<file path="src/rtl/mac_sequencer.sv">
// Operand sequencer and frame accumulator wrapped around a fixed-latency multiplier.
// Issues one operand pair at a time, accumulates the products, and reports each frame's sum and count.
module mac_sequencer #(
   parameter int unsigned WIDTH       = 8,
   parameter int unsigned ACC_W       = 24,
   parameter int unsigned MUL_LATENCY = 10,
   parameter int unsigned COUNT_W     = 10
) (
   input  logic                 clk,
   input  logic                 reset,
   input  logic                 op_valid,
   output logic                 op_ready,
   input  logic [WIDTH-1:0]     op_A,
   input  logic [WIDTH-1:0]     op_B,
   input  logic                 op_last,
   input  logic                 clear,
   output logic                 mul_start,
   output logic [WIDTH-1:0]     mul_A,
   output logic [WIDTH-1:0]     mul_B,
   input  logic [2*WIDTH-1:0]   mul_pp,
   output logic [ACC_W-1:0]     acc_out,
   output logic [COUNT_W-1:0]   count_out,
   output logic                 acc_valid,
   output logic                 overflow
);

   localparam int unsigned SUM_W  = ACC_W + 1;
   localparam int unsigned WAIT_W = (MUL_LATENCY > 2) ? $clog2(MUL_LATENCY) : 1;
   localparam logic [WAIT_W-1:0] WAIT_LOAD = WAIT_W'(MUL_LATENCY - 2);

   typedef enum logic [2:0] {
      S_IDLE,
      S_ISSUE,
      S_WAIT,
      S_ACCUM,
      S_DONE
   } state_t;

   state_t              state;
   state_t              state_nx;
   logic [WAIT_W-1:0]   wait_cnt;
   logic [ACC_W-1:0]    acc;
   logic [COUNT_W-1:0]  count;
   logic                ovf_acc;
   logic                last;
   logic [SUM_W-1:0]    sum_c;
   logic [COUNT_W-1:0]  count_inc_c;

   // Extra top bit of the sum is the accumulator carry-out.
   assign sum_c       = {1'b0, acc} + SUM_W'(mul_pp);
   assign count_inc_c = count + COUNT_W'(1);

   // Next-state logic; clear overrides every transition, including a handshake.
   always_comb begin
      state_nx = state;
      case (state)
         S_IDLE:  if (op_valid && op_ready) state_nx = S_ISSUE;
         S_ISSUE: state_nx = S_WAIT;
         S_WAIT:  if (wait_cnt == '0) state_nx = S_ACCUM;
         S_ACCUM: state_nx = last ? S_DONE : S_IDLE;
         S_DONE:  state_nx = S_IDLE;
         default: state_nx = S_IDLE;
      endcase
      if (clear) state_nx = S_IDLE;
   end

   always_ff @(posedge clk or negedge reset) begin
      if (!reset) begin
         state     <= S_IDLE;
         op_ready  <= 1'b0;
         mul_start <= 1'b0;
         acc_valid <= 1'b0;
         mul_A     <= '0;
         mul_B     <= '0;
         last      <= 1'b0;
         wait_cnt  <= '0;
         acc       <= '0;
         count     <= '0;
         ovf_acc   <= 1'b0;
         acc_out   <= '0;
         count_out <= '0;
         overflow  <= 1'b0;
      end else begin
         state     <= state_nx;
         op_ready  <= (state_nx == S_IDLE);
         mul_start <= (state_nx == S_ISSUE);
         acc_valid <= (state_nx == S_DONE);
         if (clear) begin
            acc     <= '0;
            count   <= '0;
            ovf_acc <= 1'b0;
         end else begin
            case (state)
               S_IDLE: begin
                  if (op_valid && op_ready) begin
                     mul_A <= op_A;
                     mul_B <= op_B;
                     last  <= op_last;
                  end
               end
               S_ISSUE: wait_cnt <= WAIT_LOAD;
               S_WAIT:  if (wait_cnt != '0) wait_cnt <= wait_cnt - WAIT_W'(1);
               S_ACCUM: begin
                  acc     <= sum_c[ACC_W-1:0];
                  count   <= count_inc_c;
                  ovf_acc <= ovf_acc | sum_c[ACC_W];
                  // Results land with the DONE entry so they coincide with acc_valid.
                  if (last) begin
                     acc_out   <= sum_c[ACC_W-1:0];
                     count_out <= count_inc_c;
                     overflow  <= ovf_acc | sum_c[ACC_W];
                  end
               end
               S_DONE: begin
                  acc     <= '0;
                  count   <= '0;
                  ovf_acc <= 1'b0;
               end
               default: ;
            endcase
         end
      end
   end

endmodule

</file>
<file path="config.mk">
export PLATFORM = ihp-sg13g2
export DESIGN_NAME = mac_sequencer
export DESIGN_NICKNAME = d
export VERILOG_FILES = /design/src/rtl/mac_sequencer.sv
export SDC_FILE = /design/constraint.sdc
export NUM_CORES = 1
export LEC_CHECK = 0
export BUFFER_PORTS_ARGS = -buffer_cell sg13g2_buf_2
export CORE_ASPECT_RATIO = 0.8
export CORE_MARGIN = 20
export CORE_UTILIZATION = 55
export CTS_BUF_LIST = sg13g2_buf_4 sg13g2_buf_8
export CTS_CLUSTER_DIAMETER = 150
export DETAILED_ROUTE_END_ITERATION = 8
export PLACE_DENSITY = 0.79
export SYNTH_ARGS = -nofsm -noshare
export SYNTH_HDL_FRONTEND = slang
export SYNTH_SLANG_ARGS = --single-unit
</file>
<file path="constraint.sdc">
create_clock -name clk -period 4.6 [get_ports clk]
set_input_delay 0.46 -clock clk [delete_from_list [all_inputs] [get_ports clk]]
set_output_delay 0.46 -clock clk [all_outputs]
set_load 0.02 [all_outputs]
</file>
<file path="ihp-sg13g2_excerpts/config.mk">
# Excerpt of ihp-sg13g2/config.mk
# The design's config.mk overrides what is set with ?=.
export DONT_USE_CELLS += \
sg13g2_lgcp_1 \
sg13g2_sighold \
sg13g2_slgcp_1 \
sg13g2_dfrbp_2
export IO_PLACER_V ?= Metal2
export IO_PLACER_H ?= Metal3
export CORE_MARGIN ?= 17.5
export PLACE_DENSITY ?= 0.65
export MIN_ROUTING_LAYER    ?= Metal2
export MAX_ROUTING_LAYER    ?= Metal5
</file>
<file path="ihp-sg13g2_excerpts/tech.lef">
# Excerpt of ihp-sg13g2/lef/sg13g2_tech.lef
LAYER Metal2
  TYPE ROUTING ;
  DIRECTION VERTICAL ;
  PITCH 0.48 ;
  WIDTH 0.20 ;
END Metal2
LAYER Metal3
  TYPE ROUTING ;
  DIRECTION HORIZONTAL ;
  PITCH 0.42 ;
  WIDTH 0.20 ;
END Metal3
LAYER Metal4
  TYPE ROUTING ;
  DIRECTION VERTICAL ;
  PITCH 0.48 ;
  WIDTH 0.20 ;
END Metal4
LAYER Metal5
  TYPE ROUTING ;
  DIRECTION HORIZONTAL ;
  PITCH 0.42 ;
  WIDTH 0.20 ;
END Metal5
# Excerpt of ihp-sg13g2/lef/sg13g2_stdcell.lef
SITE CoreSite
  CLASS CORE ;
  SIZE 0.48 BY 3.78 ;
END CoreSite
</file>
<file path="ihp-sg13g2_excerpts/setRC.tcl">
# Excerpt of ihp-sg13g2/setRC.tcl
# Resistance in kohm and capacitance in pF, per um of wire. Final timing uses extracted values instead.
set_layer_rc -layer Metal2 -resistance 2.53519E-03 -capacitance 1.69121E-04
set_layer_rc -layer Metal3 -resistance 1.54329E-03 -capacitance 1.82832E-04
set_layer_rc -layer Metal4 -resistance 6.31424E-04 -capacitance 1.66454E-04
set_layer_rc -layer Metal5 -resistance 6.84051E-04 -capacitance 8.57431E-05
set_wire_rc -signal -resistance 2.07259E-03 -capacitance 1.73072E-04
set_wire_rc -clock -resistance 2.48603E-03 -capacitance 1.44812E-04
</file>
<file path="ihp-sg13g2_excerpts/cells.lib">
/* Excerpt of the cell library that the flow read, with its values unchanged. It holds, for a
   selection of cell families, the type with the most total area after synthesis of the first run.
   Some cells of the worst setup path after layout of the first run are included. Some of that
   path's arcs have their delay table, in full. Of an arc's conditions, only those that set its
   delay on the path are kept. Everything else is left out. */
/* ihp-sg13g2/lib/sg13g2_stdcell_typ_1p20V_25C.lib */
library (sg13g2_stdcell_typ_1p20V_25C) {
  delay_model : table_lookup;
  capacitive_load_unit (1,pf);
  leakage_power_unit : "1pW";
  time_unit : "1ns";
  voltage_unit : "1V";
  nom_temperature : 25;
  nom_voltage : 1.2;
  operating_conditions (sg13g2_stdcell_typ_1p20V_25C) {
    process : 1;
    temperature : 25;
    voltage : 1.2;
  }
  lu_table_template (TIMING_DELAY_7x7ds1) {
    variable_1 : input_net_transition;
    variable_2 : total_output_net_capacitance;
  }
  cell (sg13g2_a22oi_1) {
    area : 10.8486;
    pin (Y) {
      direction : "output";
      function : "!((A1*A2)+(B1*B2))";
      max_capacitance : 0.3;
      timing () {
        related_pin : "B2";
        timing_sense : negative_unate;
        timing_type : combinational;
        when : "(A1 * !A2)";
        cell_rise (TIMING_DELAY_7x7ds1) {
          index_1 ("0.0186, 0.0966, 0.174, 0.3294, 0.6408, 1.263, 2.5074");
          index_2 ("0.001, 0.0234, 0.039, 0.0648, 0.108, 0.18, 0.3");
          values ( \
            "0.0488768, 0.181292, 0.271338, 0.41983, 0.66821, 1.08206, 1.77091", \
            "0.0767183, 0.216653, 0.307048, 0.455959, 0.704842, 1.11851, 1.80894", \
            "0.0944001, 0.250369, 0.341671, 0.49049, 0.739276, 1.15394, 1.84245", \
            "0.118289, 0.310258, 0.410019, 0.563008, 0.81227, 1.22599, 1.91567", \
            "0.150558, 0.4019, 0.523683, 0.69707, 0.958837, 1.37604, 2.06512", \
            "0.191179, 0.527392, 0.684325, 0.902302, 1.20882, 1.66016, 2.35871", \
            "0.240286, 0.68933, 0.902984, 1.18863, 1.58235, 2.12844, 2.91052" \
          );
        }
      }
    }
    pin (A1) {
      direction : "input";
      capacitance : 0.00310361;
      rise_capacitance : 0.00308057;
      fall_capacitance : 0.00312665;
    }
    pin (A2) {
      direction : "input";
      capacitance : 0.00309569;
      rise_capacitance : 0.00314706;
      fall_capacitance : 0.00304433;
    }
    pin (B1) {
      direction : "input";
      capacitance : 0.00303787;
      rise_capacitance : 0.00317505;
      fall_capacitance : 0.0029007;
    }
    pin (B2) {
      direction : "input";
      capacitance : 0.00301539;
      rise_capacitance : 0.00307879;
      fall_capacitance : 0.002952;
    }
  }
  cell (sg13g2_dfrbpq_1) {
    area : 48.9888;
    cell_leakage_power : 510.516;
    pin (Q) {
      direction : "output";
      function : "IQ";
      max_capacitance : 0.3;
    }
    pin (CLK) {
      direction : "input";
      capacitance : 0.00276968;
      rise_capacitance : 0.00296935;
      fall_capacitance : 0.00253673;
    }
    pin (D) {
      direction : "input";
      capacitance : 0.00141962;
      rise_capacitance : 0.00140953;
      fall_capacitance : 0.00142972;
    }
    pin (RESET_B) {
      direction : "input";
      capacitance : 0.00508666;
      rise_capacitance : 0.00509659;
      fall_capacitance : 0.00507838;
    }
    ff (IQ,IQN) {
      clear : "RESET_B'";
      clocked_on : "CLK";
      next_state : "D";
    }
  }
  cell (sg13g2_nand2_1) {
    area : 7.2576;
    cell_leakage_power : 81.2456;
    pin (Y) {
      direction : "output";
      function : "!(A*B)";
      max_capacitance : 0.3;
    }
    pin (A) {
      direction : "input";
      capacitance : 0.00288593;
      rise_capacitance : 0.00292764;
      fall_capacitance : 0.00284422;
    }
    pin (B) {
      direction : "input";
      capacitance : 0.00297812;
      rise_capacitance : 0.00309603;
      fall_capacitance : 0.0028602;
    }
  }
  cell (sg13g2_nand3_1) {
    area : 9.072;
    pin (Y) {
      direction : "output";
      function : "!(A*B*C)";
      max_capacitance : 0.3;
      timing () {
        related_pin : "A";
        timing_sense : negative_unate;
        timing_type : combinational;
        cell_rise (TIMING_DELAY_7x7ds1) {
          index_1 ("0.0186, 0.0966, 0.174, 0.3294, 0.6408, 1.263, 2.5074");
          index_2 ("0.001, 0.0234, 0.039, 0.0648, 0.108, 0.18, 0.3");
          values ( \
            "0.0256186, 0.0893872, 0.132626, 0.204086, 0.323584, 0.523091, 0.854981", \
            "0.0492942, 0.132368, 0.176997, 0.248766, 0.368561, 0.568178, 0.900278", \
            "0.0610425, 0.166523, 0.216295, 0.290763, 0.410918, 0.610094, 0.942383", \
            "0.0764684, 0.219743, 0.282208, 0.3685, 0.496372, 0.6983, 1.03041", \
            "0.093772, 0.296743, 0.380926, 0.493789, 0.64748, 0.868578, 1.20932", \
            "0.109851, 0.394886, 0.516224, 0.669968, 0.874703, 1.14801, 1.53438", \
            "0.116703, 0.512206, 0.685813, 0.909425, 1.19502, 1.56868, 2.06045" \
          );
        }
      }
    }
    pin (A) {
      direction : "input";
      capacitance : 0.00287977;
      rise_capacitance : 0.00291574;
      fall_capacitance : 0.0028438;
    }
    pin (B) {
      direction : "input";
      capacitance : 0.00300949;
      rise_capacitance : 0.00311491;
      fall_capacitance : 0.00290407;
    }
    pin (C) {
      direction : "input";
      capacitance : 0.00297917;
      rise_capacitance : 0.00310025;
      fall_capacitance : 0.00285809;
    }
  }
  cell (sg13g2_o21ai_1) {
    area : 9.072;
    cell_leakage_power : 126.64;
    pin (Y) {
      direction : "output";
      function : "!((A1+A2)*B1)";
      max_capacitance : 0.3;
    }
    pin (A1) {
      direction : "input";
      capacitance : 0.00337155;
      rise_capacitance : 0.00346418;
      fall_capacitance : 0.00327892;
    }
    pin (A2) {
      direction : "input";
      capacitance : 0.0033406;
      rise_capacitance : 0.00352754;
      fall_capacitance : 0.00315366;
    }
    pin (B1) {
      direction : "input";
      capacitance : 0.00320963;
      rise_capacitance : 0.00329962;
      fall_capacitance : 0.00311964;
    }
  }
  cell (sg13g2_or4_1) {
    area : 14.5152;
    pin (X) {
      direction : "output";
      function : "(A+B+C+D)";
      max_capacitance : 0.3;
      timing () {
        related_pin : "C";
        timing_sense : positive_unate;
        timing_type : combinational;
        cell_rise (TIMING_DELAY_7x7ds1) {
          index_1 ("0.0186, 0.0966, 0.174, 0.3294, 0.6408, 1.263, 2.5074");
          index_2 ("0.001, 0.0234, 0.039, 0.0648, 0.108, 0.18, 0.3");
          values ( \
            "0.0632132, 0.130249, 0.173918, 0.24555, 0.365473, 0.564828, 0.896996", \
            "0.102769, 0.170499, 0.214187, 0.285998, 0.4058, 0.605662, 0.937769", \
            "0.128953, 0.197958, 0.241579, 0.313362, 0.433222, 0.632724, 0.965136", \
            "0.166645, 0.238558, 0.282223, 0.353139, 0.472999, 0.672387, 1.00463", \
            "0.218197, 0.297693, 0.340291, 0.411782, 0.531477, 0.730495, 1.06269", \
            "0.285705, 0.380594, 0.42176, 0.493024, 0.612036, 0.811305, 1.14276", \
            "0.365937, 0.482536, 0.530753, 0.601807, 0.721045, 0.919999, 1.25189" \
          );
        }
      }
    }
    pin (A) {
      direction : "input";
      capacitance : 0.00258785;
      rise_capacitance : 0.00260102;
      fall_capacitance : 0.00257468;
    }
    pin (B) {
      direction : "input";
      capacitance : 0.00249715;
      rise_capacitance : 0.00253225;
      fall_capacitance : 0.00246206;
    }
    pin (C) {
      direction : "input";
      capacitance : 0.00246439;
      rise_capacitance : 0.00251537;
      fall_capacitance : 0.00241342;
    }
    pin (D) {
      direction : "input";
      capacitance : 0.00238229;
      rise_capacitance : 0.00248657;
      fall_capacitance : 0.00227801;
    }
  }
  cell (sg13g2_xnor2_1) {
    area : 14.5152;
    cell_leakage_power : 194.767;
    pin (Y) {
      direction : "output";
      function : "!(A^B)";
      max_capacitance : 0.3;
    }
    pin (A) {
      direction : "input";
      capacitance : 0.00562179;
      rise_capacitance : 0.00565498;
      fall_capacitance : 0.0055886;
    }
    pin (B) {
      direction : "input";
      capacitance : 0.00508831;
      rise_capacitance : 0.00510961;
      fall_capacitance : 0.00506701;
    }
  }
}
</file>
# Word level (Yosys, flattened, before mapping)
# Index checks and enable logic that the tools add are counted.
# classes
add_sub_neg	3
n_eq_ne	7
mux	13
n_bitwise	2
reduce_logical	10
# ops
operator	n
24-bit case mux with 2 select lines	1
24-bit by 16-bit adder with 25-bit output	1
24-bit 2-to-1 mux	1
10-bit case mux with 2 select lines	1
3-bit 2-to-1 mux	4
3-bit case mux with 4 select lines	1
10-bit by 1-bit adder with 10-bit output (second input constant)	1
10-bit 2-to-1 mux	1
3-bit AND reduction	3
4-bit case mux with 2 select lines	1
3-bit by 1-bit == test with 1-bit output (second input constant)	2
3-bit by 2-bit == test with 1-bit output (second input constant)	2
3-bit == test (second input constant)	2
3-bit zero test	2
4-bit zero test	1
4-bit 2-to-1 mux	1
4-bit nonzero test	1
4-bit by 1-bit subtractor with 4-bit output (second input constant)	1
3-bit nonzero test	1
2-bit inequality test (second input constant)	1
1-bit case mux with 2 select lines	1
2-bit nonzero test	1
1-bit logical AND	1
1-bit 2-to-1 mux	1
other kinds (2)	2
# totals
regBits	97
inputBits	37
out_inout_bits	54
elab_cells	49

# Longest topological paths before layout
# Gate-level depths: netlist of the first run.
# depth
ltp_word	5
depth_mapped	16
mapped_depth_nobuf	9

# Worst setup path after synthesis of the first run
# OpenSTA, ideal clock, no wires.
# synth_timing
kind	in2reg
startpoint	input port mul_pp[1]
endpoint	register acc[9]
setup_time_ns	0.122
arrival_time_ns	1.697
slack_ns	2.781
stages	10
path_buffers	1
cell_sequence	a22oi_1 -> o21ai_1 -> a22oi_1 -> buf_4 -> a21o_1 -> a221oi_1 -> a21o_1 -> nand4_1 -> and2_1 -> mux2_1
# synth_via
elab_chain_len	3
# synth_lines
item	line_no	text
start: declaration	20	input logic [2*WIDTH-1:0] mul_pp,
24-bit by 16-bit adder with 25-bit output	50	assign sum_c = {1'b0, acc} + SUM_W'(mul_pp);
24-bit case mux with 2 select lines	93	case (state)
24-bit 2-to-1 mux	88	if (clear) begin
end signal: assignment	104	acc <= sum_c[ACC_W-1:0];
end: declaration	42	logic [ACC_W-1:0] acc;
# Every way passes these cells.
# A chain may end at the register's enable or synchronous reset.

# Worst setup path in the final report of the first run
# layout_timing
startpoint	input port mul_pp[0]
endpoint	register acc_out[23]
# layout_via
elab_chain_len	1
# layout_lines
item	line_no	text
24-bit by 16-bit adder with 25-bit output	50	
end signal: assignment	109	acc_out <= sum_c[ACC_W-1:0];
end: declaration	21	output logic [ACC_W-1:0] acc_out,
# Every way passes these cells.

# The excerpt's cells in the synthesized netlist of the first run
# synth_cell_usage
cell	n	area_um2
dfrbpq_1	96	4702.9
o21ai_1	89	807.4
nand2_1	73	529.8
xnor2_1	31	450.0
nand3_1	26	235.9
or4_1	7	101.6
a22oi_1	8	86.8
types not in the excerpt (24)	261	2701.6
all cells	591	9616.0

# Cell delays on the worst setup path of the routed design of the first run
# With extracted wires. A load is pins plus wire; the timer also models wire resistance, so a delay can differ from the table's value at that load.
# layout_path_start
kind	in2reg
port_arrival_ns	0.4600
# layout_arcs
cell	pins	edges	wire_delay_in_ns	in_slew_ns	fanout	output_load_pF	arc_delay_ns
buf_2	A -> X	fall -> fall	0.0000	0.0001	4	0.0232	0.0819
a22oi_1	B1 -> Y	fall -> rise	0.0004	0.0469	2	0.0120	0.1339
o21ai_1	A1 -> Y	rise -> fall	0.0002	0.1360	4	0.0174	0.1622
a22oi_1	B2 -> Y	fall -> rise	0.0002	0.1264	7	0.0393	0.3212
nand4_1	A -> Y	rise -> fall	0.0012	0.3523	2	0.0089	0.2149
nand3_1	A -> Y	fall -> rise	0.0001	0.1746	3	0.0144	0.1241
a22oi_1	A1 -> Y	rise -> fall	0.0002	0.0986	4	0.0191	0.1623
o21ai_1	A1 -> Y	fall -> rise	0.0004	0.1399	6	0.0234	0.2716
buf_1	A -> X	rise -> rise	0.0002	0.2584	7	0.0318	0.2114
or4_1	C -> X	rise -> rise	0.0002	0.1364	1	0.0037	0.1245
nand3_1	C -> Y	rise -> fall	0.0000	0.0306	1	0.0040	0.0793
# layout_capture
arrival_time_ns	2.3504
required_ns	4.7012
slack_ns	2.3508

==> results.txt, run 1 <==
- Aggregate routed wire length: 17440 um
- Antenna diode count: 0
- Ys Warns: 1
- Between clock sinks in the finished design, the worst skew comes to 6.119 ps.
- Sum of Metal3 wire segment lengths after detailed routing: 7715 um
- Count of boundary I/O pins: 91
* TritonCTS clock tree: built
- Pwr Density: 221.3 nW/um2
- After clock tree synthesis, the clock-pin slew on the worst setup and hold paths is 30 ps.
- The pre-antenna-repair detailed-routing pass consisted of 4 iterations.
- Final Critical Period: 2249 ps
- Setup repair after global routing left no endpoint under its margin.
- Initial antenna violation count: 0
* Remaining DRCs: 0
* Worst Hold Endpoint: count_out[3]
* Proportion of layout cells with a drive suffix above 1: 0.1606
* Run status: complete, but fails checks
* Transition time of the tightest slew-check pin: 352.3 ps
- Post-DR wirelength/cell: 25.23 um
* FF+latch area: 4703 um2
- After filler insertion, the fill cell instance count of the layout stands at 825.
- During tapcell insertion the tool placed 0 well taps.
* Worst setup EP type: register
* Leading cell types by total area after synthesis: dfrbpq_1 49%, o21ai_1 8.4%, nand2_1 5.5%
- The floorplan has 30 rows.
- Of the synthesized area, sequential elements account for 0.4891.
- Vias in the first global route: 4404
- Counting along the longest clock path gives a buffer depth of 2.
- Initial Utilization: 0.5755
- Count of cells along the worst register-to-register path: 10
- The tree is rooted in a buf_8.
- Routed vias/inst: 6.342
- Global placement routability congestion: 0.5170
* Remaining global-route overflow: 0
- Measured against its own limit, the worst slew margin works out to 0.8595.
- Reg-to-reg startpoint: acc[1]
* Most frequently used flop master after synthesis: dfrbpq_1
- In this run the worst path has a maximum fanout of 7.
- VDD IR-drop max: 2.486 mV
* Delay of the slowest cell on the worst path: 320 ps
* Worst path cell trace: buf_2 > a22oi_1 > o21ai_1 > a22oi_1 > nand4_1 > nand3_1 > a22oi_1 > o21ai_1 > buf_1 > or4_1 > nand3_1
* Cell repeated most along the worst path: a22oi_1
* Hold buffers post-CTS: 0
- Sink Count: 96
- The final hold violation count was 0.
* Number of I/O port buffers: 90
- Count of nets left with antenna violations after detail routing: 0
- After detailed routing, the Metal4 layer carries 367 um of wire.
* Maximum clock rate: 444.6 MHz
- The worst hold path was traced through 2 stages.
* Number of post-CTS setup repair buffers: 0
- Data arrival time of the worst path: 2350 ps
* Area share of the largest cell type after synthesis: 0.4891
- Maximum number of pins on one net before global-route repair: 17
- Count of distinct cell types in the synthesized netlist: 31
* Cell type group with the largest total delay on the critical path: compound AO/OA/AOI/OAI gates
- Area enclosed by the die boundary: 29730 um2
- Reg-to-reg slack, setup: 2420 ps
* Max-capacitance violation count: 0
- CP Launch Type: input pin
- Final clock period utilization by the worst path: 0.4890
* Cell leakage power: 443.9 nW
- The net count of the finished layout is 730.
- Final setup viols: 0
- The region available for standard cell placement spans 16710 um2.
- The later pin in the worst-skew pair is clocked with a latency of 230 ps.
- Worst min path class: register to register
- Number of synthesized register bits: 96
* # resized after CTS: 0
- The synthesized design spends more area on one cell type than any other, namely dfrbpq_1.
- Compared with the post-synthesis result, the final layout area differs by 10.83%.
- Detailed placement ended at an HPWL of 13630 um.
- At the end of the flow the core is filled with cells to 0.6378.
- Critical setup path kind: input pin to register
- The final reports fail on max-fanout violations.
- Netlist area before placement: 9616 um2
* Fin. max-slew vios: 0
* Total CTS buffers: 17
- The worst hold path begins at count_out[3].
* Cell type of the slowest stage on the worst timing path: a22oi_1
- The number of max-fanout violations in the final report is 1.
* Wire length of the first global-routing pass: 27550 um
- Setup total negative slack on the finished layout was measured at 0 ps.
- In the global route stage, overall resource usage came out at 0.07920.
- Worst Path Buf+Inv: 2
* Worst Path Required: 4700 ps
* H-tree depth: 4
* DRT iter0 DRCs: 234
- In this run the critical register-to-register path is captured at acc_out[23].
- Die height: 158.3 um
- The routed layout has 4382 vias.
- On the final layout, the worst hold slack is 281.8 ps.
* Net count after synthesis: 628
- Mean cell area of the mapped netlist: 16.27 um2
- In this run the horizontal extent of the chip is 187.8 um.
- Gate Count Post-Synth: 591
- Multi-input combinational cell area: 4313 um2
- For this block, wires on Metal2 add up to 9348 um.
-- power breakdown --
group | switching (mW) | internal (mW) | total, mW
clock network | 0.195 | 0.269 | 0.464
logic | 0.252 | 0.195 | 0.447
registers | 0.0670 | 1.38 | 1.45
total | 0.514 | 1.84 | 2.36
-- synthesized netlist by cell type (all sizes together), types with 7 or more instances --
library cell  count
a21o             24
a21oi            18
a22oi             8
and2             19
buf              52
dfrbpq           96
inv              17
mux2             20
nand2            73
nand2b            7
nand3            26
nor2             37
nor2b             7
nor3             15
o21ai            89
or2               8
or4               7
xnor2            31
xor2             10
-- routing by layer --
layer,global-route usage,part of all wire
Metal5,0,0.00023
Metal4,0,0.021
Metal3,0.1272,0.44
Metal2,0.1995,0.54
-- worst max path at each step --
stage	start	end	slack, ps	cells after the start
finish	mul_pp[0]	acc_out[23]	2350	11
CTS	mul_pp[0]	acc_out[23]	2370	11
global placement	mul_pp[0]	overflow	2270	11
floorplan	mul_pp[1]	acc[9]	2780	10
global route	mul_pp[0]	acc_out[23]	2160	11
detailed placement	mul_pp[0]	acc_out[23]	2120	11
-- worst register-to-register path: cells and delay by family, from the launching register on --
kind	cells	stage delay, ps
buffers and inverters	1	210
and+or+nand+nor	4	540
DFF	1	220
AOI/OAI and AO/OA	5	1070
-- cell type report --
| type | instances | area share |
|---|---|---|
| multi-input cells | 426 | 0.4047 |
| repair buffers | 135 | 0.1073 |
| inverters | 17 | 0.009193 |
| clock buffers | 17 | 0.03762 |
| flip-flops and latches | 96 | 0.4413 |
-- per-stage QoR --
stage / setup WS [ps] / area [um2] / power (mW) / instances
finish: 2351 / 10660 / 2.359 / 691
global route: 2163 / 10660 / 2.455 / 691
CTS: 2369 / 10660 / 2.380 / 691
detailed placement: 2125 / 10260 / 1.913 / 674
global placement: 2265 / 10260 / 1.893 / 674
floorplan: 2781 / 9616 / 1.726 / 591
-- layout by cell type (no fill, tap or decap), drive strengths merged --
cell type  instances
dfrbpq            96
nor2              37
nand4              6
or4                7
inv               17
buf              152
and3               6
a221oi             4
xnor2             31
nand3             26
mux2              20
a21oi             18
nand3b             5
nor3              15
nand2b             7
o21ai             89
xor2              10
nor2b              7
and4               2
nand2             73
nor4               1
a21o              24
and2              19
or2                8
a22oi              8
or3                3
-- logic make-up (layout without fill, tap and decap cells) --
family / after synthesis / in the layout / synth area share
and+or+nand+nor: 222 / 222 / 0.2011
xor gates and xnor gates: 41 / 41 / 0.06189
DFF: 96 / 96 / 0.4891
buffers and inverters: 69 / 169 / 0.06245
AOI/OAI and AO/OA: 143 / 143 / 0.1477
muxes: 20 / 20 / 0.03774
-- sequential cells by signal (all words and copies together) (netlist names) --
signal,flops
acc,24
acc_out,24
acc_valid,1
count,10
count_out,10
last,1
mul_A,8
mul_B,8
mul_start,1
op_ready,1
overflow,1
ovf_acc,1
state,2
wait_cnt,4
Note: power is estimated with default switching activity, not from simulation.
==> inputs of run 2 (changes only) <==
- clock period: 4.6 -> 2.3 ns (I/O delays scaled with it)
==> run 2 against run 1 <==
  * The flow still finishes with violations (max-fanout violations)
  * Sequential share of layout area shrank 0.17 points
  * Critical path depth down 2
  * Power is 100% higher
  * Via count down 0.14%
  * First-iteration DRC count is 16% lower
  * Global-route usage rose by 0.13 points
  * Critical path type is now register to register
==> results.txt, run 2 (synthesis gave the netlist of run 1 again) <==
- The weighted congestion at the end of routability-driven global placement is 0.5146 (-0.46%).
- Number of standard-cell rows in the floorplan: 30 (unchanged)
* Number of vias in the routed layout: 4376 (-0.14%)
- The H-tree depth reported by CTS is 4 (unchanged).
- The share of cells above drive strength 1 was 0.1638 (+0.003156).
- Synthesis-to-layout area growth: 11.26%
- Worst path cell trace: a22oi_1 > o21ai_1 > a22oi_1 > nand4_1 > nand3_1 > a22oi_1 > o21ai_1 > a21oi_1 > o21ai_1
- The wire length reported by the detailed router came to 17540 um (+0.61%).
- Remaining DRCs: 0 (unchanged)
- Remaining global-route overflow: 0 (unchanged)
- The final hold violation count was 0 (unchanged).
- The flow ran to the end, but the final reports show violations.
- Final TNS setup: 0 ps (unchanged)
- Number of tapcells: 0 (unchanged)
* Worst-case clock buffer depth: 2 (unchanged)
- The number of antenna violations at the first check in global routing came to 0 (unchanged).
- CP Launch Type: register
- The total length of routed Metal3 wires came to 7643 um (-0.93%).
- The count of input and output buffers is 90 (unchanged).
* Cell leakage power: 435.2 nW (-2.0%)
- The worst setup path is captured at a register.
* TritonCTS clock tree: built
- The clock period could shrink to 2018 ps.
* Antenna diode count: 0 (unchanged)
- Commonest cells after routing, fill and taps aside: 96 x dfrbpq_1, 93 x buf_2, 89 x o21ai_1, 73 x nand2_1, 47 x buf_1
- Final clock period utilization by the worst path: 0.8773
- Number of cells in the design after placement: 679 (+0.74%)
- Max-capacitance violation count: 0 (unchanged)
- VDD IR-drop max: 6.747 mV (+170%)
- The via density per instance was 6.287 (-0.85%).
* Count of nets left with antenna violations after detail routing: 0 (unchanged)
- The clock latency reported for the late side of the worst-skew pair is 230 ps (about the same).
- The setup path with the least slack is of type register to register.
* Post-detailed-placement cell area: 10300 um2 (+0.41%)
* Sink Count: 96 (unchanged)
- The utilization after layout is 0.6403 (+0.002497).
- Setup repair after global routing left no endpoint under its margin.
- Cell type of the slowest stage on the worst timing path: o21ai_1
* Metal4 wire len: 419 um (+14%)
- The tree is rooted in a buf_8.
- The power density over cell area was 442.2 nW/um2 (+100%).
- The global routing usage summed across all routing layers is 0.08049 (+0.001297).
- The clock skew after layout came to 2.954 ps (-3.165 ps).
- The slew of the pin with the lowest slew margin came to 329.1 ps (-23.26 ps).
- Worst min path class: input pin to register
- Metal2 wire length: 9479 um (+1.4%)
- Most common library cell in the layout ignoring fill and taps: dfrbpq_1
- Final std cells w/o fill: 696 (+0.72%)
* Number of max-fanout violations in the final report: 1 (unchanged)
- Area enclosed by the die boundary: 29730 um2 (unchanged)
* Post-route standard cell area excluding fillers: 10700 um2 (+0.39%)
- The starting DRC count in detailed routing was 197 (-16%).
- The number of global-route vias before repair is 4437 (+0.75%).
* Length of the first detailed-routing pass in iterations: 4 (unchanged)
- Die height: 158.3 um (unchanged)
- The sum of net half-perimeters after detailed placement is 13890 um (+1.9%).
- The final number of setup-violating endpoints is 0 (unchanged).
* Clock transition at the registers of the reported paths: 30 ps (about the same)
- Worst slack, placed: 220.0 ps (-1905 ps)
* Chip width: 187.8 um (unchanged)
- Reg-to-reg slack, setup: 280 ps (-2140 ps)
- The net total in the final layout is 735 (+0.68%).
* Maximum number of pins on one net before global-route repair: 17 (unchanged)
- Initial Utilization: 0.5755 (unchanged)
- The overall power of the completed layout came to 4.731 mW (+100%).
- Count of boundary I/O pins: 91 (unchanged)
- Derived from the worst setup path, the maximum achievable clock frequency is 495.6 MHz.
- In the final layout, the registers with the most flip-flops are acc: 24 flops, acc_out: 24 flops.
- Hold buffers post-CTS: 0 (unchanged)
- The longest individual stage delay on the worst path came to 320 ps (about the same).
- Fin. max-slew vios: 0 (unchanged)
* Worst Path Required: 2400 ps (-2300 ps)
- Max transition margin: 0.8688 (+0.009276)
* Worst hold slack: 194.6 ps (-87.15 ps)
- The final reports fail on max-fanout violations.
* Top Layer Used: Metal4
* Total CTS buffers: 17 (unchanged)
- # resized after CTS: 0 (unchanged)
- Floorplan core area: 16710 um2 (unchanged)
- The average wire per standard cell is 25.20 um (-0.11%).
- Crit Path Max Fanout: 7 (unchanged)
- Data arrival time of the worst path: 2110 ps (-240 ps)
- Number of post-CTS setup repair buffers: 0 (unchanged)
- The first-pass GRT wire length came to 27960 um (+1.5%).
- The post-route worst setup slack is 282.2 ps (-2069 ps).
## run 2: cell count changes in the layout (fill, tap and decap cells not counted)
| cell | previous run | this run |
|---|---|---|
| buf_1 | 45 | 47 |
| buf_2 | 90 | 93 |
## run 2: worst paths after layout
kind | startpoint | endpoint | cells after the start
worst max-delay path | acc[1] | acc[18] | 9
min in group asynchronous | reset | mul_A[4] | 1
worst max register to register | acc[1] | acc[18] | 9
max in group asynchronous | reset | count[7] | 4
worst min register to register | count_out[1] | count_out[1] | 2
worst min-delay path | op_A[1] | mul_A[1] | 2
## run 2: final cells by class
cell class / instances / area [um2]
multi-input cells: 426 / 4313
inverters: 17 / 97.98
clock buffers: 17 / 401.0
flip-flops and latches: 96 / 4703
fillers: 850 / 6011
repair buffers: 140 / 1185
## run 2: power breakdown
group          total (mW)  switching (mW)  internal (mW)
sequential           2.90           0.137           2.76
clock               0.934           0.396          0.538
combinational       0.899           0.508          0.391
## run 2: critical path, delay by kind of cell (launching register included)
| kind | cells | cell delay, ps |
|---|---|---|
| compound gates | 7 | 1330 |
| simple gates | 2 | 340 |
| flops | 1 | 220 |
## run 2: layer usage
layer   track usage  up-vias
Metal2       0.2055     1990
Metal4    0.0003140        0
Metal3       0.1271       90
Metal5            0        -
Metal1            -     2296
